This design was run with a modified .lib file in place of the original IHP SG13G2 PDK's. Gate delays, capacitances and power were changed (see the excerpt below), so these are not the results of the original IHP SG13G2. The PDK's .lef, .gds and wire RC files are unchanged.

### src/rtl/dmem_pkg.sv
// Shared definitions for the dmem_arb data-memory arbiter: FSM states,
// access-size encodings and default bus widths.
package dmem_pkg;

    localparam int AW_DEF = 12;
    localparam int DW_DEF = 64;

    localparam logic [1:0] WORD_B = 2'b00;
    localparam logic [1:0] WORD_H = 2'b01;
    localparam logic [1:0] WORD_W = 2'b10;
    localparam logic [1:0] WORD_D = 2'b11;

    typedef enum logic [1:0] {
        IDLE  = 2'b00,
        ISSUE = 2'b01,
        RESP  = 2'b10
    } state_t;

endpackage

### src/rtl/dmem_arb_rr.sv
// Combinational 2-way round-robin picker. lock_owner is one-hot (00 = no lock)
// and takes precedence over the pointer when its port is requesting.
module dmem_arb_rr (
    input  logic [1:0] req,
    input  logic       ptr,
    input  logic [1:0] lock_owner,
    output logic [1:0] grant
);

    always_comb begin
        grant = 2'b00;
        if ((req & lock_owner) != 2'b00) begin
            grant = req & lock_owner;
        end else if (req == 2'b11) begin
            grant = ptr ? 2'b10 : 2'b01;
        end else begin
            grant = req;
        end
    end

endmodule

### src/rtl/dmem_arb.sv
// Two-port data-memory arbiter: IDLE -> ISSUE -> RESP, one access per 3 cycles.
// Optional grant locking is enabled with the macro DMEM_ARB_LOCK_EN.
module dmem_arb
    import dmem_pkg::*;
#(
    parameter int AW = AW_DEF,
    parameter int DW = DW_DEF
) (
    input  logic          clk,
    input  logic          rst_n,
    input  logic          req0,
    input  logic          req1,
    input  logic [AW-1:0] addr0,
    input  logic [AW-1:0] addr1,
    input  logic [DW-1:0] wdata0,
    input  logic [DW-1:0] wdata1,
    input  logic [1:0]    word0,
    input  logic [1:0]    word1,
    input  logic          rw0,
    input  logic          rw1,
    input  logic          lock0,
    input  logic          lock1,
    output logic          ack0,
    output logic          ack1,
    output logic [DW-1:0] rdata,
    output logic [AW-1:0] mem_addr,
    output logic [DW-1:0] mem_wdata,
    output logic [1:0]    mem_word,
    output logic          mem_rw,
    input  logic [DW-1:0] mem_datar
);

    state_t        r_state;
    state_t        w_state_nxt;
    logic          r_ptr;
    logic          r_owner;
    logic [AW-1:0] r_addr;
    logic [DW-1:0] r_wdata;
    logic [1:0]    r_word;
    logic          r_rw;
    logic [DW-1:0] r_rdata;

    logic [1:0]    w_req;
    logic [1:0]    w_grant;
    logic [1:0]    w_lock_owner;
    logic          w_start;
    logic          w_win;
    logic          w_win_lock;

    assign w_req   = {req1, req0};
    assign w_start = (r_state == IDLE) && (w_req != 2'b00);
    assign w_win   = w_grant[1];

    dmem_arb_rr u_rr (
        .req        (w_req),
        .ptr        (r_ptr),
        .lock_owner (w_lock_owner),
        .grant      (w_grant)
    );

`ifdef DMEM_ARB_LOCK_EN
    logic r_lock_vld;
    logic r_lock_own;

    assign w_win_lock   = w_win ? lock1 : lock0;
    assign w_lock_owner = r_lock_vld ? {r_lock_own, ~r_lock_own} : 2'b00;

    // Lock follows the lock bit of each new grant; an idle IDLE cycle drops it.
    always_ff @(posedge clk or negedge rst_n) begin
        if (!rst_n) begin
            r_lock_vld <= 1'b0;
            r_lock_own <= 1'b0;
        end else if (r_state == IDLE) begin
            if (w_start) begin
                r_lock_vld <= w_win_lock;
                r_lock_own <= w_win;
            end else begin
                r_lock_vld <= 1'b0;
            end
        end
    end
`else
    logic w_unused_lock;

    assign w_unused_lock = lock0 ^ lock1;
    assign w_win_lock    = 1'b0;
    assign w_lock_owner  = 2'b00;
`endif

    always_ff @(posedge clk or negedge rst_n) begin
        if (!rst_n) begin
            r_state <= IDLE;
        end else begin
            r_state <= w_state_nxt;
        end
    end

    always_comb begin
        w_state_nxt = r_state;
        case (r_state)
            IDLE:    if (w_req != 2'b00) w_state_nxt = ISSUE;
            ISSUE:   w_state_nxt = RESP;
            RESP:    w_state_nxt = IDLE;
            default: w_state_nxt = IDLE;
        endcase
    end

    // Winner fields are captured only at grant, so later input changes are ignored.
    always_ff @(posedge clk or negedge rst_n) begin
        if (!rst_n) begin
            r_ptr   <= 1'b0;
            r_owner <= 1'b0;
            r_addr  <= '0;
            r_wdata <= '0;
            r_word  <= WORD_B;
            r_rw    <= 1'b0;
            r_rdata <= '0;
        end else begin
            if (w_start) begin
                r_owner <= w_win;
                r_addr  <= w_win ? addr1  : addr0;
                r_wdata <= w_win ? wdata1 : wdata0;
                r_word  <= w_win ? word1  : word0;
                r_rw    <= w_win ? rw1    : rw0;
                if (!w_win_lock) begin
                    r_ptr <= ~w_win;
                end
            end
            if (r_state == ISSUE) begin
                r_rdata <= mem_datar;
            end
        end
    end

    assign mem_addr  = r_addr;
    assign mem_wdata = r_wdata;
    assign mem_word  = r_word;
    assign mem_rw    = (r_state == ISSUE) && r_rw;
    assign ack0      = (r_state == RESP) && !r_owner;
    assign ack1      = (r_state == RESP) && r_owner;
    assign rdata     = r_rdata;

endmodule
### config.mk
export PLATFORM = ihp-sg13g2
export DESIGN_NAME = dmem_arb
export DESIGN_NICKNAME = d
export VERILOG_FILES = /design/src/rtl/dmem_pkg.sv /design/src/rtl/dmem_arb_rr.sv /design/src/rtl/dmem_arb.sv
export SDC_FILE = /design/constraint.sdc
export NUM_CORES = 1
export LEC_CHECK = 0
export BUFFER_PORTS_ARGS = -buffer_cell sg13g2_buf_4
export CAP_MARGIN = 20
export CORE_ASPECT_RATIO = 1.4
export CORE_MARGIN = 25
export CORE_UTILIZATION = 48
export DETAILED_ROUTE_END_ITERATION = 7
export LIB_FILES = /design/modified/sg13g2_stdcell_typ_1p20V_25C.lib
export PLACE_DENSITY_LB_ADDON = 0.25
export SETUP_SLACK_MARGIN = 0.3
export SYNTH_ARGS = -nofsm -noshare
export SYNTH_HDL_FRONTEND = slang
export SYNTH_HIERARCHICAL = 1
export SYNTH_SLANG_ARGS = --single-unit
### constraint.sdc
create_clock -name clk -period 0.95 [get_ports clk]
set_input_delay 0.0475 -clock clk [delete_from_list [all_inputs] [get_ports clk]]
set_output_delay 0.0475 -clock clk [all_outputs]
set_load 0.01 [all_outputs]
### ihp-sg13g2_excerpts/config.mk
# Excerpt of ihp-sg13g2/config.mk
# The design's config.mk overrides what is set with ?=.
export DONT_USE_CELLS += \
sg13g2_lgcp_1 \
sg13g2_sighold \
sg13g2_slgcp_1 \
sg13g2_dfrbp_2
export MIN_ROUTING_LAYER    ?= Metal2
export MAX_ROUTING_LAYER    ?= Metal5
### ihp-sg13g2_excerpts/tech.lef
# Excerpt of ihp-sg13g2/lef/sg13g2_tech.lef
LAYER Metal1
  TYPE ROUTING ;
  DIRECTION HORIZONTAL ;
  PITCH 0.42 ;
  WIDTH 0.16 ;
END Metal1
LAYER Metal2
  TYPE ROUTING ;
  DIRECTION VERTICAL ;
  PITCH 0.48 ;
  WIDTH 0.20 ;
END Metal2
LAYER Metal3
  TYPE ROUTING ;
  DIRECTION HORIZONTAL ;
  PITCH 0.42 ;
  WIDTH 0.20 ;
END Metal3
LAYER Metal4
  TYPE ROUTING ;
  DIRECTION VERTICAL ;
  PITCH 0.48 ;
  WIDTH 0.20 ;
END Metal4
LAYER Metal5
  TYPE ROUTING ;
  DIRECTION HORIZONTAL ;
  PITCH 0.42 ;
  WIDTH 0.20 ;
END Metal5
# Excerpt of ihp-sg13g2/lef/sg13g2_stdcell.lef
SITE CoreSite
  CLASS CORE ;
  SIZE 0.48 BY 3.78 ;
END CoreSite
### ihp-sg13g2_excerpts/setRC.tcl
# Excerpt of ihp-sg13g2/setRC.tcl
# Resistance in kohm and capacitance in pF, per um of wire. Final timing uses extracted values instead.
set_layer_rc -layer Metal2 -resistance 2.53519E-03 -capacitance 1.69121E-04
set_layer_rc -layer Metal3 -resistance 1.54329E-03 -capacitance 1.82832E-04
set_layer_rc -layer Metal4 -resistance 6.31424E-04 -capacitance 1.66454E-04
set_layer_rc -layer Metal5 -resistance 6.84051E-04 -capacitance 8.57431E-05
set_wire_rc -signal -resistance 2.07259E-03 -capacitance 1.73072E-04
set_wire_rc -clock -resistance 2.48603E-03 -capacitance 1.44812E-04
### ihp-sg13g2_excerpts/modified/cells.lib
/* modified .lib: these are not the original PDK's values */
/* Excerpt of the modified library that the flow read. It holds, for a selection of cell families,
   the type with the most instances after synthesis (run 1). Some cells of the worst setup path
   after synthesis (run 1) are included. Some of that path's arcs have their delay table, with only
   the index points near the path's slews and loads. Where several tables fit an arc's edges, the
   slowest sets its delay; tables that set no delay on this path are left out. The other tables are
   samples, cut to their first index points. Other cells, attributes and tables are omitted. */
/* /design/modified/sg13g2_stdcell_typ_1p20V_25C.lib (modified) */
library (sg13g2_stdcell_typ_1p20V_25C) {
  delay_model : table_lookup;
  capacitive_load_unit (1,pf);
  leakage_power_unit : "1pW";
  time_unit : "1ns";
  voltage_unit : "1V";
  nom_voltage : 1.2;
  power_lut_template (POWER_7x7ds1) {
    variable_1 : input_transition_time;
    variable_2 : total_output_net_capacitance;
  }
  lu_table_template (TIMING_DELAY_7x7ds1) {
    variable_1 : input_net_transition;
    variable_2 : total_output_net_capacitance;
  }
  power_lut_template (passive_POWER_7x1ds1) {
    variable_1 : input_transition_time;
  }
  cell (sg13g2_a21oi_1) {
    area : 9.072;
    pin (Y) {
      direction : "output";
      function : "!((A1*A2)+B1)";
      max_capacitance : 0.3;
      timing () {
        related_pin : "A2";
        timing_sense : negative_unate;
        timing_type : combinational;
        cell_rise (TIMING_DELAY_7x7ds1) {
          index_1 ("0.0186, 0.0966");
          index_2 ("0.001, 0.0234");
          values ( \
            "0.048352, 0.164077", \
            "0.0731496, 0.193281" \
          );
        }
      }
    }
    pin (A1) {
      direction : "input";
      capacitance : 0.00418935;
      rise_capacitance : 0.00415043;
      fall_capacitance : 0.00422827;
    }
    pin (A2) {
      direction : "input";
      capacitance : 0.00423879;
      rise_capacitance : 0.00430319;
      fall_capacitance : 0.00417439;
    }
    pin (B1) {
      direction : "input";
      capacitance : 0.00400082;
      rise_capacitance : 0.00409883;
      fall_capacitance : 0.00390283;
    }
  }
  cell (sg13g2_a21oi_2) {
    area : 14.5152;
    cell_leakage_power : 176.288;
    pin (Y) {
      direction : "output";
      function : "!((A1*A2)+B1)";
      max_capacitance : 0.6;
    }
    pin (A1) {
      direction : "input";
      capacitance : 0.00808013;
      rise_capacitance : 0.00800377;
      fall_capacitance : 0.00815646;
    }
    pin (A2) {
      direction : "input";
      capacitance : 0.00845159;
      rise_capacitance : 0.00857819;
      fall_capacitance : 0.00832499;
    }
    pin (B1) {
      direction : "input";
      capacitance : 0.00783975;
      rise_capacitance : 0.00803649;
      fall_capacitance : 0.007643;
    }
  }
  cell (sg13g2_and2_1) {
    area : 9.072;
    cell_leakage_power : 63.3006;
    pin (X) {
      direction : "output";
      function : "(A*B)";
      max_capacitance : 0.3;
      timing () {
        related_pin : "A";
        timing_sense : positive_unate;
        timing_type : combinational;
        cell_rise (TIMING_DELAY_7x7ds1) {
          index_1 ("0.0186, 0.0966");
          index_2 ("0.001, 0.0234, 0.039");
          values ( \
            "0.0450823, 0.0918558, 0.121574", \
            "0.0669713, 0.114407, 0.144073" \
          );
        }
      }
    }
    pin (A) {
      direction : "input";
      capacitance : 0.00287309;
      rise_capacitance : 0.00287514;
      fall_capacitance : 0.00287104;
    }
    pin (B) {
      direction : "input";
      capacitance : 0.00286582;
      rise_capacitance : 0.00292613;
      fall_capacitance : 0.0028055;
    }
  }
  cell (sg13g2_buf_16) {
    area : 45.36;
    cell_leakage_power : 512.594;
    pin (X) {
      direction : "output";
      function : "A";
      max_capacitance : 4.8;
      internal_power () {
        related_pin : "A";
        rise_power (POWER_7x7ds1) {
          index_1 ("0.0186, 0.0966, 0.174");
          index_2 ("0.001, 0.3744, 0.624");
          values ( \
            "0.0996166, 0.110857, 0.111606", \
            "0.0980502, 0.105852, 0.108441", \
            "0.0996458, 0.104142, 0.104917" \
          );
        }
      }
    }
    pin (A) {
      direction : "input";
      capacitance : 0.0189254;
      rise_capacitance : 0.0192427;
      fall_capacitance : 0.018608;
    }
  }
  cell (sg13g2_buf_8) {
    area : 23.5872;
    pin (X) {
      direction : "output";
      function : "A";
      max_capacitance : 2.4;
      timing () {
        related_pin : "A";
        timing_sense : positive_unate;
        timing_type : combinational;
        cell_rise (TIMING_DELAY_7x7ds1) {
          index_1 ("0.0186, 0.0966, 0.174");
          index_2 ("0.001, 0.1872");
          values ( \
            "0.0525182, 0.120988", \
            "0.0880578, 0.157633", \
            "0.111179, 0.182601" \
          );
        }
      }
    }
    pin (A) {
      direction : "input";
      capacitance : 0.00950802;
      rise_capacitance : 0.00966682;
      fall_capacitance : 0.00934922;
    }
  }
  cell (sg13g2_dfrbpq_1) {
    area : 48.9888;
    cell_leakage_power : 183.786;
    pin (Q) {
      direction : "output";
      function : "IQ";
      max_capacitance : 0.3;
      timing () {
        related_pin : "CLK";
        timing_sense : non_unate;
        timing_type : rising_edge;
        cell_rise (TIMING_DELAY_7x7ds1) {
          index_1 ("0.0186, 0.0966");
          index_2 ("0.001, 0.0234");
          values ( \
            "0.090661, 0.128502", \
            "0.112452, 0.150627" \
          );
        }
      }
    }
    pin (CLK) {
      direction : "input";
      capacitance : 0.00279738;
      rise_capacitance : 0.00299904;
      fall_capacitance : 0.0025621;
      internal_power () {
        rise_power (passive_POWER_7x1ds1) {
          index_1 ("0.0186, 0.0966, 0.174");
          values ( \
            "0.0182272, 0.0175898, 0.0176334" \
          );
        }
      }
    }
    pin (D) {
      direction : "input";
      capacitance : 0.00143382;
      rise_capacitance : 0.00142363;
      fall_capacitance : 0.00144402;
    }
    pin (RESET_B) {
      direction : "input";
      capacitance : 0.00513753;
      rise_capacitance : 0.00514756;
      fall_capacitance : 0.00512916;
    }
    ff (IQ,IQN) {
      clear : "RESET_B'";
      clocked_on : "CLK";
      next_state : "D";
    }
  }
  cell (sg13g2_inv_1) {
    area : 5.4432;
    cell_leakage_power : 27.0914;
    pin (Y) {
      direction : "output";
      function : "!(A)";
      max_capacitance : 0.3;
      timing () {
        related_pin : "A";
        timing_sense : negative_unate;
        timing_type : combinational;
        cell_rise (TIMING_DELAY_7x7ds1) {
          index_1 ("0.0186, 0.0966, 0.174");
          index_2 ("0.001, 0.0234, 0.039");
          values ( \
            "0.0113106, 0.0466933, 0.0704754", \
            "0.0219084, 0.0700585, 0.0947881", \
            "0.0272026, 0.0885665, 0.11618" \
          );
        }
      }
    }
    pin (A) {
      direction : "input";
      capacitance : 0.00389973;
      rise_capacitance : 0.00397011;
      fall_capacitance : 0.00382937;
    }
  }
  cell (sg13g2_mux2_1) {
    area : 18.144;
    cell_leakage_power : 179.827;
    pin (X) {
      direction : "output";
      function : "(!S*A0)+(S*A1)";
      max_capacitance : 0.3;
      timing () {
        related_pin : "A1";
        timing_sense : positive_unate;
        timing_type : combinational;
        cell_fall (TIMING_DELAY_7x7ds1) {
          index_1 ("0.0186, 0.0966");
          index_2 ("0.001, 0.0234");
          values ( \
            "0.0611059, 0.108214", \
            "0.0810653, 0.128795" \
          );
        }
      }
      timing () {
        related_pin : "S";
        timing_sense : negative_unate;
        timing_type : combinational;
        when : "(A0 * !A1)";
        cell_fall (TIMING_DELAY_7x7ds1) {
          index_1 ("0.0186, 0.0966, 0.174");
          index_2 ("0.001, 0.0234");
          values ( \
            "0.0873224, 0.128951", \
            "0.108355, 0.149938", \
            "0.121758, 0.163266" \
          );
        }
      }
      internal_power () {
        related_pin : "S";
        rise_power (POWER_7x7ds1) {
          index_1 ("0.0186, 0.0966");
          index_2 ("0.001, 0.0234");
          values ( \
            "0.00907677, 0.00945737", \
            "0.00898543, 0.00934673" \
          );
        }
      }
    }
    pin (A0) {
      direction : "input";
      capacitance : 0.0035313;
      rise_capacitance : 0.00358522;
      fall_capacitance : 0.00347736;
    }
    pin (A1) {
      direction : "input";
      capacitance : 0.00366345;
      rise_capacitance : 0.00371716;
      fall_capacitance : 0.00360975;
    }
    pin (S) {
      direction : "input";
      capacitance : 0.00641389;
      rise_capacitance : 0.00647267;
      fall_capacitance : 0.00635512;
    }
  }
  cell (sg13g2_nand2b_1) {
    area : 9.072;
    cell_leakage_power : 72.0261;
    pin (Y) {
      direction : "output";
      function : "!(!A_N*B)";
      max_capacitance : 0.3;
      timing () {
        related_pin : "B";
        timing_sense : negative_unate;
        timing_type : combinational;
        cell_fall (TIMING_DELAY_7x7ds1) {
          index_1 ("0.0186, 0.0966");
          index_2 ("0.001, 0.0234, 0.039");
          values ( \
            "0.0223347, 0.0781785, 0.115913", \
            "0.0360898, 0.0990999, 0.13738" \
          );
        }
      }
    }
    pin (A_N) {
      direction : "input";
      capacitance : 0.00244398;
      rise_capacitance : 0.00247659;
      fall_capacitance : 0.00241136;
    }
    pin (B) {
      direction : "input";
      capacitance : 0.00329765;
      rise_capacitance : 0.00342664;
      fall_capacitance : 0.00316867;
    }
  }
  cell (sg13g2_nor2b_1) {
    area : 9.072;
    cell_leakage_power : 45.5903;
    pin (Y) {
      direction : "output";
      function : "!(A+!B_N)";
      max_capacitance : 0.3;
      timing () {
        related_pin : "A";
        timing_sense : negative_unate;
        timing_type : combinational;
        cell_rise (TIMING_DELAY_7x7ds1) {
          index_1 ("0.0186, 0.0966, 0.174");
          index_2 ("0.001, 0.0234");
          values ( \
            "0.0194271, 0.0924484", \
            "0.0320398, 0.111848", \
            "0.038839, 0.130241" \
          );
        }
      }
    }
    pin (A) {
      direction : "input";
      capacitance : 0.00371282;
      rise_capacitance : 0.00380667;
      fall_capacitance : 0.00361897;
    }
    pin (B_N) {
      direction : "input";
      capacitance : 0.00287773;
      rise_capacitance : 0.00291609;
      fall_capacitance : 0.00283939;
    }
  }
  cell (sg13g2_or2_1) {
    area : 9.072;
    cell_leakage_power : 41.3622;
    pin (X) {
      direction : "output";
      function : "(A+B)";
      max_capacitance : 0.3;
      timing () {
        related_pin : "A";
        timing_sense : positive_unate;
        timing_type : combinational;
        cell_rise (TIMING_DELAY_7x7ds1) {
          index_1 ("0.0186, 0.0966, 0.174");
          index_2 ("0.001, 0.0234");
          values ( \
            "0.040584, 0.0880855", \
            "0.0673419, 0.11522", \
            "0.0845978, 0.133102" \
          );
        }
      }
    }
    pin (A) {
      direction : "input";
      capacitance : 0.00254281;
      rise_capacitance : 0.00253308;
      fall_capacitance : 0.00255254;
    }
    pin (B) {
      direction : "input";
      capacitance : 0.00236603;
      rise_capacitance : 0.00241943;
      fall_capacitance : 0.00231263;
    }
  }
  cell (sg13g2_tielo) {
    area : 7.2576;
    cell_leakage_power : 22.5607;
    pin (L_LO) {
      direction : "output";
      function : "0";
    }
  }
}
(results with the modified .lib)
==> Word level (Yosys, flattened, before mapping) <==
Cells that the tools add are included.
{ "word_totals": {"regBits": 147, "latch_bits": 0, "ram_bits": 0, "romBits": 0, "out_inout_bits": 145, "mem_count": 0} }
{ "op_classes": {"n_addsub": 0, "n_mul": 0, "div_mod_pow": 0, "n_lt_le_gt_ge": 0, "n_eq_ne": 4, "shift": 0, "n_mux": 8, "bitwise_logic": 1, "reduce_logical": 7} }
{ "ops": {"columns": ["operator", "count"], "rows": [
  ["two-way mux 64 bit", 1],
  ["two-way mux 12 bit", 1],
  ["two-way mux 2 bit", 4],
  ["== test 2 bit (second input constant)", 2],
  ["logical AND 1 bit", 4],
  ["case mux 2 bit (2 select lines)", 1],
  ["== test 2 x 1 -> 1 bit (second input constant)", 1],
  ["logical NOT 2 bit", 1],
  ["inequality test 2 x 1 -> 1 bit (second input constant)", 1],
  ["nonzero test 2 bit", 1],
  ["logical NOT 1 bit", 1],
  ["two-way mux 1 bit", 1],
  ["NOT 1 bit", 1]
]} }

==> Logic depth before layout (Yosys ltp) <==
Gate-level depths: netlist (run 1).
{ "logic_depth": {"depth_word": 3, "mapped_depth": 6} }

==> Modules after synthesis <==
Netlist (run 1), hierarchy kept.
{ "by_module_without_submodules": {"columns": ["mod", "n_inst", "cells_each", "area_each_um2"], "rows": [
  ["dmem_arb", 1, 407, 12270.8],
  ["dmem_arb_rr", 1, 8, 70.8]
]} }

==> Worst setup path after synthesis (run 1) <==
Ideal clock, no wire load.
{ "synth_timing": {"path_type": "reg2reg", "startpoint": "register r_ptr", "endpoint": "register r_addr[0] (netlist: mem_addr[0])", "setup_time_ns": 0.068, "arrival_time_ns": 0.598, "required_ns": 0.882, "slack_ns": 0.284, "stages_incl_launch_ff": 7, "path_cell_list": "dfrbpq_1 > nand2b_1 > a21oi_1 > buf_8 > buf_8 > mux2_1 > mux2_1"} }
{ "synth_via": {"elab_chain_len": 3} }
{ "synth_lines": {"columns": ["element", "line_no", "text"], "rows": [
  ["start, declared", "dmem_arb.sv:35", "logic r_ptr;"],
  ["start signal, assigned", "dmem_arb.sv:126", "r_ptr <= ~w_win;"],
  ["two-way mux 2 bit", "dmem_arb_rr.sv:15", "grant = ptr ? 2'b10 : 2'b01;"],
  ["two-way mux 2 bit", "dmem_arb_rr.sv:14", "end else if (req == 2'b11) begin"],
  ["named net w_grant[1]", "dmem_arb.sv:44", "logic [1:0] w_grant;"],
  ["two-way mux 12 bit", "dmem_arb.sv:121", "r_addr <= w_win ? addr1 : addr0;"],
  ["end signal, assigned", "dmem_arb.sv:121", null],
  ["end, declared", "dmem_arb.sv:37", "logic [AW-1:0] r_addr;"]
]} }
The timed path passes the listed nets, and every way through them passes these cells.
A chain may end at the register's enable or synchronous reset.

==> Worst setup path in the final report (run 1) <==
{ "layout_timing": {"startpoint": "register r_ptr", "endpoint": "register r_ptr"} }
{ "layout_via": {"elab_chain_len": 3} }
{ "layout_lines": {"columns": ["element", "line_no"], "rows": [
  ["two-way mux 2 bit", "dmem_arb_rr.sv:15"],
  ["two-way mux 2 bit", "dmem_arb_rr.sv:14"],
  ["named net w_grant[1]", "dmem_arb.sv:44"],
  ["NOT 1 bit", "dmem_arb.sv:126"]
]} }
The timed path passes the listed nets, and every way through them passes these cells.

==> Use of the excerpt's cells after synthesis (run 1) <==
{ "synth_cell_usage": {"columns": ["cell_type", "count", "area_um2"], "rows": [
  ["mux2_1", 224, 4064.3],
  ["dfrbpq_1", 147, 7201.4],
  ["buf_16", 14, 635.0],
  ["buf_8", 12, 283.0],
  ["inv_1", 5, 27.2],
  ["nor2b_1", 2, 18.1],
  ["a21oi_2", 1, 14.5],
  ["a21oi_1", 1, 9.1],
  ["and2_1", 1, 9.1],
  ["nand2b_1", 1, 9.1],
  ["or2_1", 1, 9.1],
  ["tielo", 1, 7.3],
  ["other types (4)", 5, 54.4],
  ["total", 415, 12341.5]
]} }

==> Worst setup path after synthesis (run 1), arc by arc <==
Ideal clock, no wire load.
{ "synth_launch": {"path_type": "reg2reg", "launch_clock_arrival_ns": 0.0000} }
{ "synth_arcs": {"columns": ["cell_type", "pins", "edge_in_out", "input_transition_ns", "fanout", "load_cap_pF", "arc_delay_ns", "out_arrival_ns"], "rows": [
  ["dfrbpq_1", "CLK->Q", "rise->rise", 0.0000, 3, 0.0094, 0.0997, 0.0997],
  ["nand2b_1", "B->Y", "rise->fall", 0.0287, 1, 0.0042, 0.0322, 0.1318],
  ["a21oi_1", "A2->Y", "fall->rise", 0.0236, 1, 0.0097, 0.0948, 0.2267],
  ["buf_8", "A->X", "rise->rise", 0.0936, 9, 0.0838, 0.1176, 0.3443],
  ["buf_8", "A->X", "rise->rise", 0.0534, 10, 0.0647, 0.0920, 0.4362],
  ["mux2_1", "S->X", "rise->fall", 0.0436, 1, 0.0036, 0.0989, 0.5351],
  ["mux2_1", "A1->X", "fall->fall", 0.0230, 1, 0.0014, 0.0632, 0.5983]
]} }
{ "synth_capture": {"arrival_time_ns": 0.5983, "required_ns": 0.8818, "slack_ns": 0.2835} }

(results with the modified .lib)
==> impl_metrics.toml, run 1 <==
[placement]
place_congestion = 0.635
port_buffers = 370
dp.cells = 829
place_ws_ns = 0.120
place_hpwl_mm = 29.2

[setup_path]
cpMaxStageDelayCell = "buf_8"
critPathLaunchType = "flip-flop"
crit_fanout = 8
required_ns = 1.24
slowest_delay_ns = 0.13
critPathKind = "reg -> reg"
endpoint_kind = "flip-flop"
crit_arrival_ns = 1.17
worstPathCellList = "nand2b_1 > a21oi_2 > buf_8 > buf_1 > buf_8 > buf_1 > inv_1 > mux2_1"

[finish]
fin_cells = 1141
fin_nets = 1358
drive_gt1_frac = 0.459
area_growth_pct = 97.3
fillCellCount = 178
multi_input_area_sq_um = 4180
final_util = 0.975
diodes = 0
regArea_sq_um = 7220

[drt]
dr_total_vias = 7497
drt_first_pass_iters = 5
drc = 0
routedWlPerCell_microns = 51.9
routed_wl_mm = 59.2
ant_nets = 0
vias_per_cell = 6.57
drt_iter0_markers = 830

[clock_tree]
cts_tree = "done"
h-tree-depth = 5
clock_latency_ns = 0.36
clock-sinks = 147
clk_pin_slew_ns = 0.03
clk_path_buf_depth = 3
cts-root-buf = "buf_8"
numCtsBuffers = 49

[timing]
maxSlewHeadroom = 0.886
grt_setup_unrepaired = "yes"
final_hold_viol_count = 0
drv_fanout = 1
worst_slew_pin_slew_ns = 0.285
finalClockSkew_ns = 0.0114
final_max_slew_viol_count = 0
setup_slack_ns = 0.0674
finalCritPeriodShare = 0.929
fin_setup_tns_ns = 0
fmax_mhz = 1130
finalSetupViolCount = 0
min_period_ns = 0.883

[floorplanning]
taps = 0
ios = 373
placement_rows = 49
dieWidth_microns = 185
design.die.area_sq_um = 44400
initial_utilization = 0.494
fp.dieH_microns = 239
coreArea_sq_um = 24900

[global_routing]
track_usage = 0.147
grt_pass1_vias = 7170
antenna_found_initial = 0
grt_max_degree = 17
grt_pass1_wl_mm = 68.4
globalRouteOverflowTotal = 0

[yosys]
synth_area_sq_um = 12300
syn-mean-instance-area_sq_um = 29.9
yosysWarnings = 4
synthCells = 411

[outcome]
outcome = "finished, violations left"
violations = "max-fanout violations"

[hold_path]
hold_class = "in -> async"

[power_and_ir_drop]
powerDensity_nw_per_um2 = 2000
static-leakage-power_nw = 193
peakVddDrop_mv = 34.5

[run]
maxCapViolCount = 0
[placed cells by master, fill, tap and decap left out]
cell type,count
a21oi_2,1
and2_2,1
buf_1,22
buf_16,37
buf_2,37
buf_4,357
buf_8,76
dfrbpq_1,137
dfrbpq_2,10
dlygate4sd3_1,226
inv_1,3
inv_2,1
mux2_1,224
nand2b_1,1
nor2_1,1
nor2b_1,1
nor2b_2,1
nor3_2,3
tielo,2
[through the flow]
stage                     cell area (sq um)  hold slack (ns)  power (mW)
final                                 24300           0.0681        48.6
after global routing                  24300           0.0461        49.4
after CTS                             23000           -0.106        45.3
after detailed placement              17500            0.182        33.9
after global placement                17500            0.182        33.6
after floorplan                       12300            0.104        28.3
[power breakdown]
group	internal, mW	switching [mW]
registers	21.0	1.91
logic	10.4	5.38
clock network	7.15	2.69
total	38.6	9.98
[layout make-up]
class                           instances  share of cell area
Timing Repair Buffer                  693               0.462
Sequential cell                       147               0.297
Multi-Input combinational cell        233               0.172
Tie cell                                2            0.000598
Inverter                                4            0.000972
Clock buffer                           62              0.0668
[layer usage]
layer	GRT usage	routed length, microns
Metal3	0.218	23600
Metal4	0.0133	5230
Metal2	0.372	30300
Metal5	0	35
[worst paths after layout]
kind | slack (ns) | startpoint | to | cells past startpoint
max in group asynchronous | 0.26 | rst_n | rdata[37] | 4
worst max-delay path | 0.07 | r_ptr | r_ptr | 8
min in group clk | 0.11 | req0 | r_state[0] | 6
worst min-delay path | 0.07 | rst_n | rdata[57] | 2
worst max register to register | 0.07 | r_ptr | r_ptr | 8
worst min register to register | 0.19 | mem_wdata[8] | mem_wdata[8] | 1
[state kept, by name, summed over array words and instances, names as in the netlist]
signal,cells
mem_wdata,64
rdata,64
mem_addr,12
mem_word,2
r_state,2
r_owner,1
r_ptr,1
r_rw,1
[what timing repair did]
| action | in CTS | in global routing |
|---|---|---|
| hold endpoints to repair | 160 | 44 |
| endpoints found under the setup margin | 124 | 222 |
| pin swaps | 2 | 3 |
| hold buffers | 182 | 44 |
| resized for setup | 70 | 76 |
| setup buffers | 16 | 8 |
[critical path, delay by kind of cell, from the launching register on]
kind                   cells  cell delay, ns
buffers and inverters      5            0.48
flip-flops                 1            0.11
AO/OA/AOI/OAI              1            0.09
multiplexers               1            0.08
AND/OR/NAND/NOR            1            0.04
(Power assumes the default switching activity.)
==> run 2: changes to the inputs <==
- clock period: 0.95 -> 0.9 ns (I/O delays scaled with it)
(results with the modified .lib)
==> impl_metrics.toml, run 2 <==
[outcome]
outcome = "aborted with a tool error"
stop_stage = "clock tree synthesis"
error_line = "[ERROR DPL-0038] Utilization greater than 100%, impossible to legalize"

[floorplanning]
fp.dieH_microns = 239
ios = 373
placement_rows = 49
dieWidth_microns = 185
initial_utilization = 0.494

[clock_tree]
numCtsBuffers = 49
clk_path_buf_depth = 3
h-tree-depth = 5
cts-root-buf = "buf_8"
cts_setup_buffers = 45
clock-sinks = 147
cts_resized = 353
cts_hold_buf = 187

[yosys]
yosysWarnings = 4
synthCells = 411
synth_area_sq_um = 12300
syn-mean-instance-area_sq_um = 29.9

[placement]
port_buffers = 370
place_hpwl_mm = 29.4
place_congestion = 0.630
place_ws_ns = 0.0938
run 2: through the flow:
stage	instance area [sq um]	util	cells
2_1_floorplan	12300	-	412
3_3_place_gp	17600	0.705	824
3_5_place_dp	17600	0.705	824
==> run 3: changes to the inputs <==
- CORE_ASPECT_RATIO: 1.4 -> unset
- CORE_UTILIZATION: 48 -> 40
- PLACE_DENSITY_LB_ADDON: 0.25 -> 0.15
- SETUP_SLACK_MARGIN: 0.3 -> unset
(results with the modified .lib)
==> impl_metrics.toml, run 3 (synthesis results as in run 1) <==
[timing]
maxSlewHeadroom = 0.901
final_max_slew_viol_count = 0
finalSetupViolCount = 0
worst_slew_pin_slew_ns = 0.248
hold_slack_ns = 0.0158
fmax_mhz = 1160
finalCritPeriodShare = 0.955
drv_fanout = 1
min_period_ns = 0.860
finalClockSkew_ns = 0.00667
final_hold_viol_count = 0
grt_setup_unrepaired = "no"

[drt]
drt_iter0_markers = 333
vias_per_cell = 5.49
drt_first_pass_iters = 4
ant_nets = 0
routedWlPerCell_microns = 39.9
routed_wl_mm = 44.6
dr_total_vias = 6122
drc = 0

[clock_tree]
cts-root-buf = "buf_8"
h-tree-depth = 5
clock_latency_ns = 0.36
cts_tree = "done"
numCtsBuffers = 49
clk_pin_slew_ns = 0.03
clk_path_buf_depth = 3
clock-sinks = 147

[outcome]
outcome = "finished, violations left"
violations = "max-fanout violations"

[placement]
postPlaceCellArea_sq_um = 17600
dp.cells = 827
place_hpwl_mm = 29.3
port_buffers = 370
place_congestion = 0.618

[finish]
diodes = 0
layout_commonest_cell = "buf_4"
mostFrequentLayoutCells = "377 x buf_4, 224 x mux2_1, 224 x dlygate4sd3_1"
stdcell_area_sq_um = 22900
final_util = 0.755
drive_gt1_frac = 0.427
fin_nets = 1333
fin_cells = 1116
area_growth_pct = 86.5

[setup_path]
endpoint_kind = "flip-flop"
r2r_slack_ns = 0.04
crit_fanout = 8
required_ns = 1.19
critPathKind = "reg -> reg"
r2r-end = "mem_wdata[63]"
slowest_delay_ns = 0.17
worstPathCellList = "nand2b_1 > a21oi_1 > buf_4 > buf_4 > mux2_1 > mux2_1"
reg2reg_from = "r_ptr"
cp_top_family = "buffers and inverters"
crit_buf_inv = 2
reg2reg_depth = 6
critPathLaunchType = "flip-flop"
cpMaxStageDelayCell = "buf_4"
crit_arrival_ns = 1.15

[floorplanning]
taps = 0
placement_rows = 46
fp.dieH_microns = 225
dieWidth_microns = 225
ios = 373
coreArea_sq_um = 30400
design.die.area_sq_um = 50800
initial_utilization = 0.405

[power_and_ir_drop]
powerDensity_nw_per_um2 = 2060
total_power_mw = 47.3
peakVddDrop_mv = 34.2
static-leakage-power_nw = 318

[run]
maxCapViolCount = 0

[hold_path]
whs_endpoint = "mem_wdata[44]"
min_path_cells = 5
min-delay-start = "req0"
hold_class = "in -> reg"

[global_routing]
grt_pass1_wl_mm = 58.9
track_usage = 0.107
grt_pass1_vias = 6697
globalRouteOverflowTotal = 0
antenna_found_initial = 0
grt_max_degree = 17
run 3: how the worst max path moves through the flow:
stage	from	end	slack, ns	cells after the start
after global routing	r_ptr	mem_wdata[63]	0.001	6
final	r_ptr	mem_wdata[63]	0.04	6
after global placement	req0	mem_wdata[21]	0.04	7
after CTS	r_ptr	mem_wdata[21]	0.02	6
after floorplan	r_ptr	mem_addr[0]	0.24	6
after detailed placement	req0	mem_wdata[40]	-0.16	8
run 3: cell type report:
type | count | area, sq um
repair buffers | 668 | 9930
fillers | 1033 | 7440
flip-flops and latches | 147 | 7200
multi-input cells | 233 | 4150
clock buffers | 62 | 1620
inverters | 4 | 21.8
tie cells | 2 | 14.5
run 3: stage by stage:
step	TNS, ns	worst slack (ns)
2_1_floorplan	0	0.239
3_3_place_gp	0	0.0387
3_5_place_dp	-0.625	-0.161
4_1_cts	0	0.0201
5_1_grt	0	0.00136
6_report	0	0.0401
run 3: worst min-delay path: stages:
cell	delay, ns
buf_4	0.06
nor2_1	0.05
nor3_2	0.04
buf_8	0.08
mux2_1	0.06
run 3: report_power, final:
group          total (mW)  switching, mW  internal [mW]
sequential           23.6           1.51           22.1
clock                10.1           2.53           7.54
combinational        13.5           4.44           9.10
total                47.3           8.48           38.8
run 3: routing by layer:
| layer | GRT usage | wire length (microns) | vias to the layer above | part of all wire |
|---|---|---|---|---|
| Metal3 | 0.172 | 19400 | 92 | 0.44 |
| Metal5 | 0 | 0 | - | 0 |
| Metal4 | 0.000858 | 689 | 0 | 0.015 |
| Metal1 | - | - | 3000 | - |
| Metal2 | 0.263 | 24400 | 3030 | 0.55 |
run 3: what timing repair did:
| item | CTS | global route |
|---|---|---|
| resized for setup | 1 | 2 |
| pin swaps | 1 | 0 |
| endpoints found under the hold margin | 153 | 45 |
| setup endpoints to repair | 9 | 23 |
| hold buffers | 179 | 45 |
| setup buffers | 3 | 0 |
==> run 4: changes to the inputs <==
- REMOVE_ABC_BUFFERS: unset -> 1
(results with the modified .lib)
==> impl_metrics.toml, run 4 (synthesis results as in run 1) <==
[drt]
metal4_length_mm = 1.13
drt_iter0_markers = 310
wl_metal2_mm = 21.7
drc = 0
vias_per_cell = 5.44
routedWlPerCell_microns = 38.1
routed_wl_mm = 42.5
metal3_length_mm = 19.7
ant_nets = 0
drt_first_pass_iters = 4
dr_total_vias = 6080

[timing]
drv_fanout = 1
maxSlewHeadroom = 0.899
min_period_ns = 0.845
finalCritPeriodShare = 0.939
grt_setup_unrepaired = "no"
fmax_mhz = 1180
finalSetupViolCount = 0
final_max_slew_viol_count = 0
hold_slack_ns = 0.00271
fin_setup_tns_ns = 0
final_hold_viol_count = 0
worst_slew_pin_slew_ns = 0.252
finalClockSkew_ns = 0.00404

[clock_tree]
clk_pin_slew_ns = 0.02
cts-root-buf = "buf_8"
h-tree-depth = 5
clock-sinks = 147
clock_latency_ns = 0.36
cts_tree = "done"
numCtsBuffers = 49
clk_path_buf_depth = 3

[finish]
fin_nets = 1334
layout_commonest_cell = "buf_4"
fin_cells = 1117
mostFrequentLayoutCells = "378 x buf_4, 225 x dlygate4sd3_1, 224 x mux2_1"
stdcell_area_sq_um = 23000
multi_input_area_sq_um = 4160
regArea_sq_um = 7200
diodes = 0
area_growth_pct = 87.1
drive_gt1_frac = 0.428
fillCellCount = 1024
final_util = 0.758

[setup_path]
crit_buf_inv = 4
worstPathCellList = "dlygate4sd3_1 > buf_4 > nor2_1 > nor3_2 > buf_4 > dlygate4sd3_1"
required_ns = 1.19
crit_arrival_ns = 1.13
crit_fanout = 8
cp_top_family = "buffers and inverters"
endpoint_kind = "flip-flop"
slowest_delay_ns = 0.36
critPathLaunchType = "primary input"
critPathKind = "in -> reg"
cpMaxStageDelayCell = "dlygate4sd3_1"

[floorplanning]
ios = 373
placement_rows = 46
initial_utilization = 0.405
taps = 0
coreArea_sq_um = 30400
dieWidth_microns = 225
fp.dieH_microns = 225
design.die.area_sq_um = 50800

[outcome]
violations = "max-fanout violations"
outcome = "finished, violations left"

[global_routing]
grt_pass1_wl_mm = 57.5
antenna_found_initial = 0
track_usage = 0.104
grt_pass1_vias = 6647
globalRouteOverflowTotal = 0
grt_max_degree = 17

[run]
maxCapViolCount = 0

[power_and_ir_drop]
static-leakage-power_nw = 318
powerDensity_nw_per_um2 = 2040
peakVddDrop_mv = 27.3

[placement]
place_congestion = 0.622
port_buffers = 370
dp.cells = 829
place_hpwl_mm = 29.1
postPlaceCellArea_sq_um = 17700

[hold_path]
hold_class = "in -> reg"
==> run 4: report_power, final <==
group | internal (mW) | switching (mW) | total (mW)
Combinational | 9.15 | 4.30 | 13.5
Clock | 7.54 | 2.44 | 9.98
Sequential | 22.1 | 1.50 | 23.6
Total | 38.8 | 8.25 | 47.1
==> run 4: tightest hold or removal path, stage by stage <==
cell,delay (ns)
buf_4,0.06
nor2_1,0.05
nor3_2,0.04
buf_8,0.08
mux2_1,0.06
==> run 4: timing repair <==
action,4_1_cts,5_1_grt
endpoints found under the hold margin,150,46
setup buffers,0,1
endpoints found under the setup margin,0,28
gates resized for setup,0,3
hold buffers,179,46
==> run 4: area by class of cell <==
| class | count | share of cell area |
|---|---|---|
| clock buffers | 62 | 0.0705 |
| inverters | 4 | 0.000946 |
| multi-input cells | 233 | 0.181 |
| flip-flops and latches | 147 | 0.313 |
| tie cells | 2 | 0.000631 |
| repair buffers | 669 | 0.434 |
==> run 4: path summary, 6_finish.rpt <==
path	from	to	slack (ns)	cells after the start
min in group asynchronous	rst_n	mem_wdata[19]	0.27	2
min reg2reg	r_state[1]	r_state[1]	0.18	1
max	req1	r_state[0]	0.05	6
min	req0	mem_addr[5]	0.003	5
max in group asynchronous	rst_n	mem_wdata[30]	0.10	5
max reg2reg	r_state[0]	r_state[0]	0.07	3
==> run 4: per-layer routing <==
layer	GRT usage	part of all wire	vias up
Metal3	0.175	0.46	110
Metal1	-	-	3015
Metal2	0.246	0.51	2955
Metal4	0.00206	0.026	0
Metal5	0	0	-
==> run 4: stage by stage <==
stage	power, mW	setup slack (ns)
6_report	47.1	0.0547
5_1_grt	48.4	0.0175
4_1_cts	46.7	0.00288
3_5_place_dp	36.0	0.0244
3_3_place_gp	35.9	0.0453
2_1_floorplan	28.3	-2.37
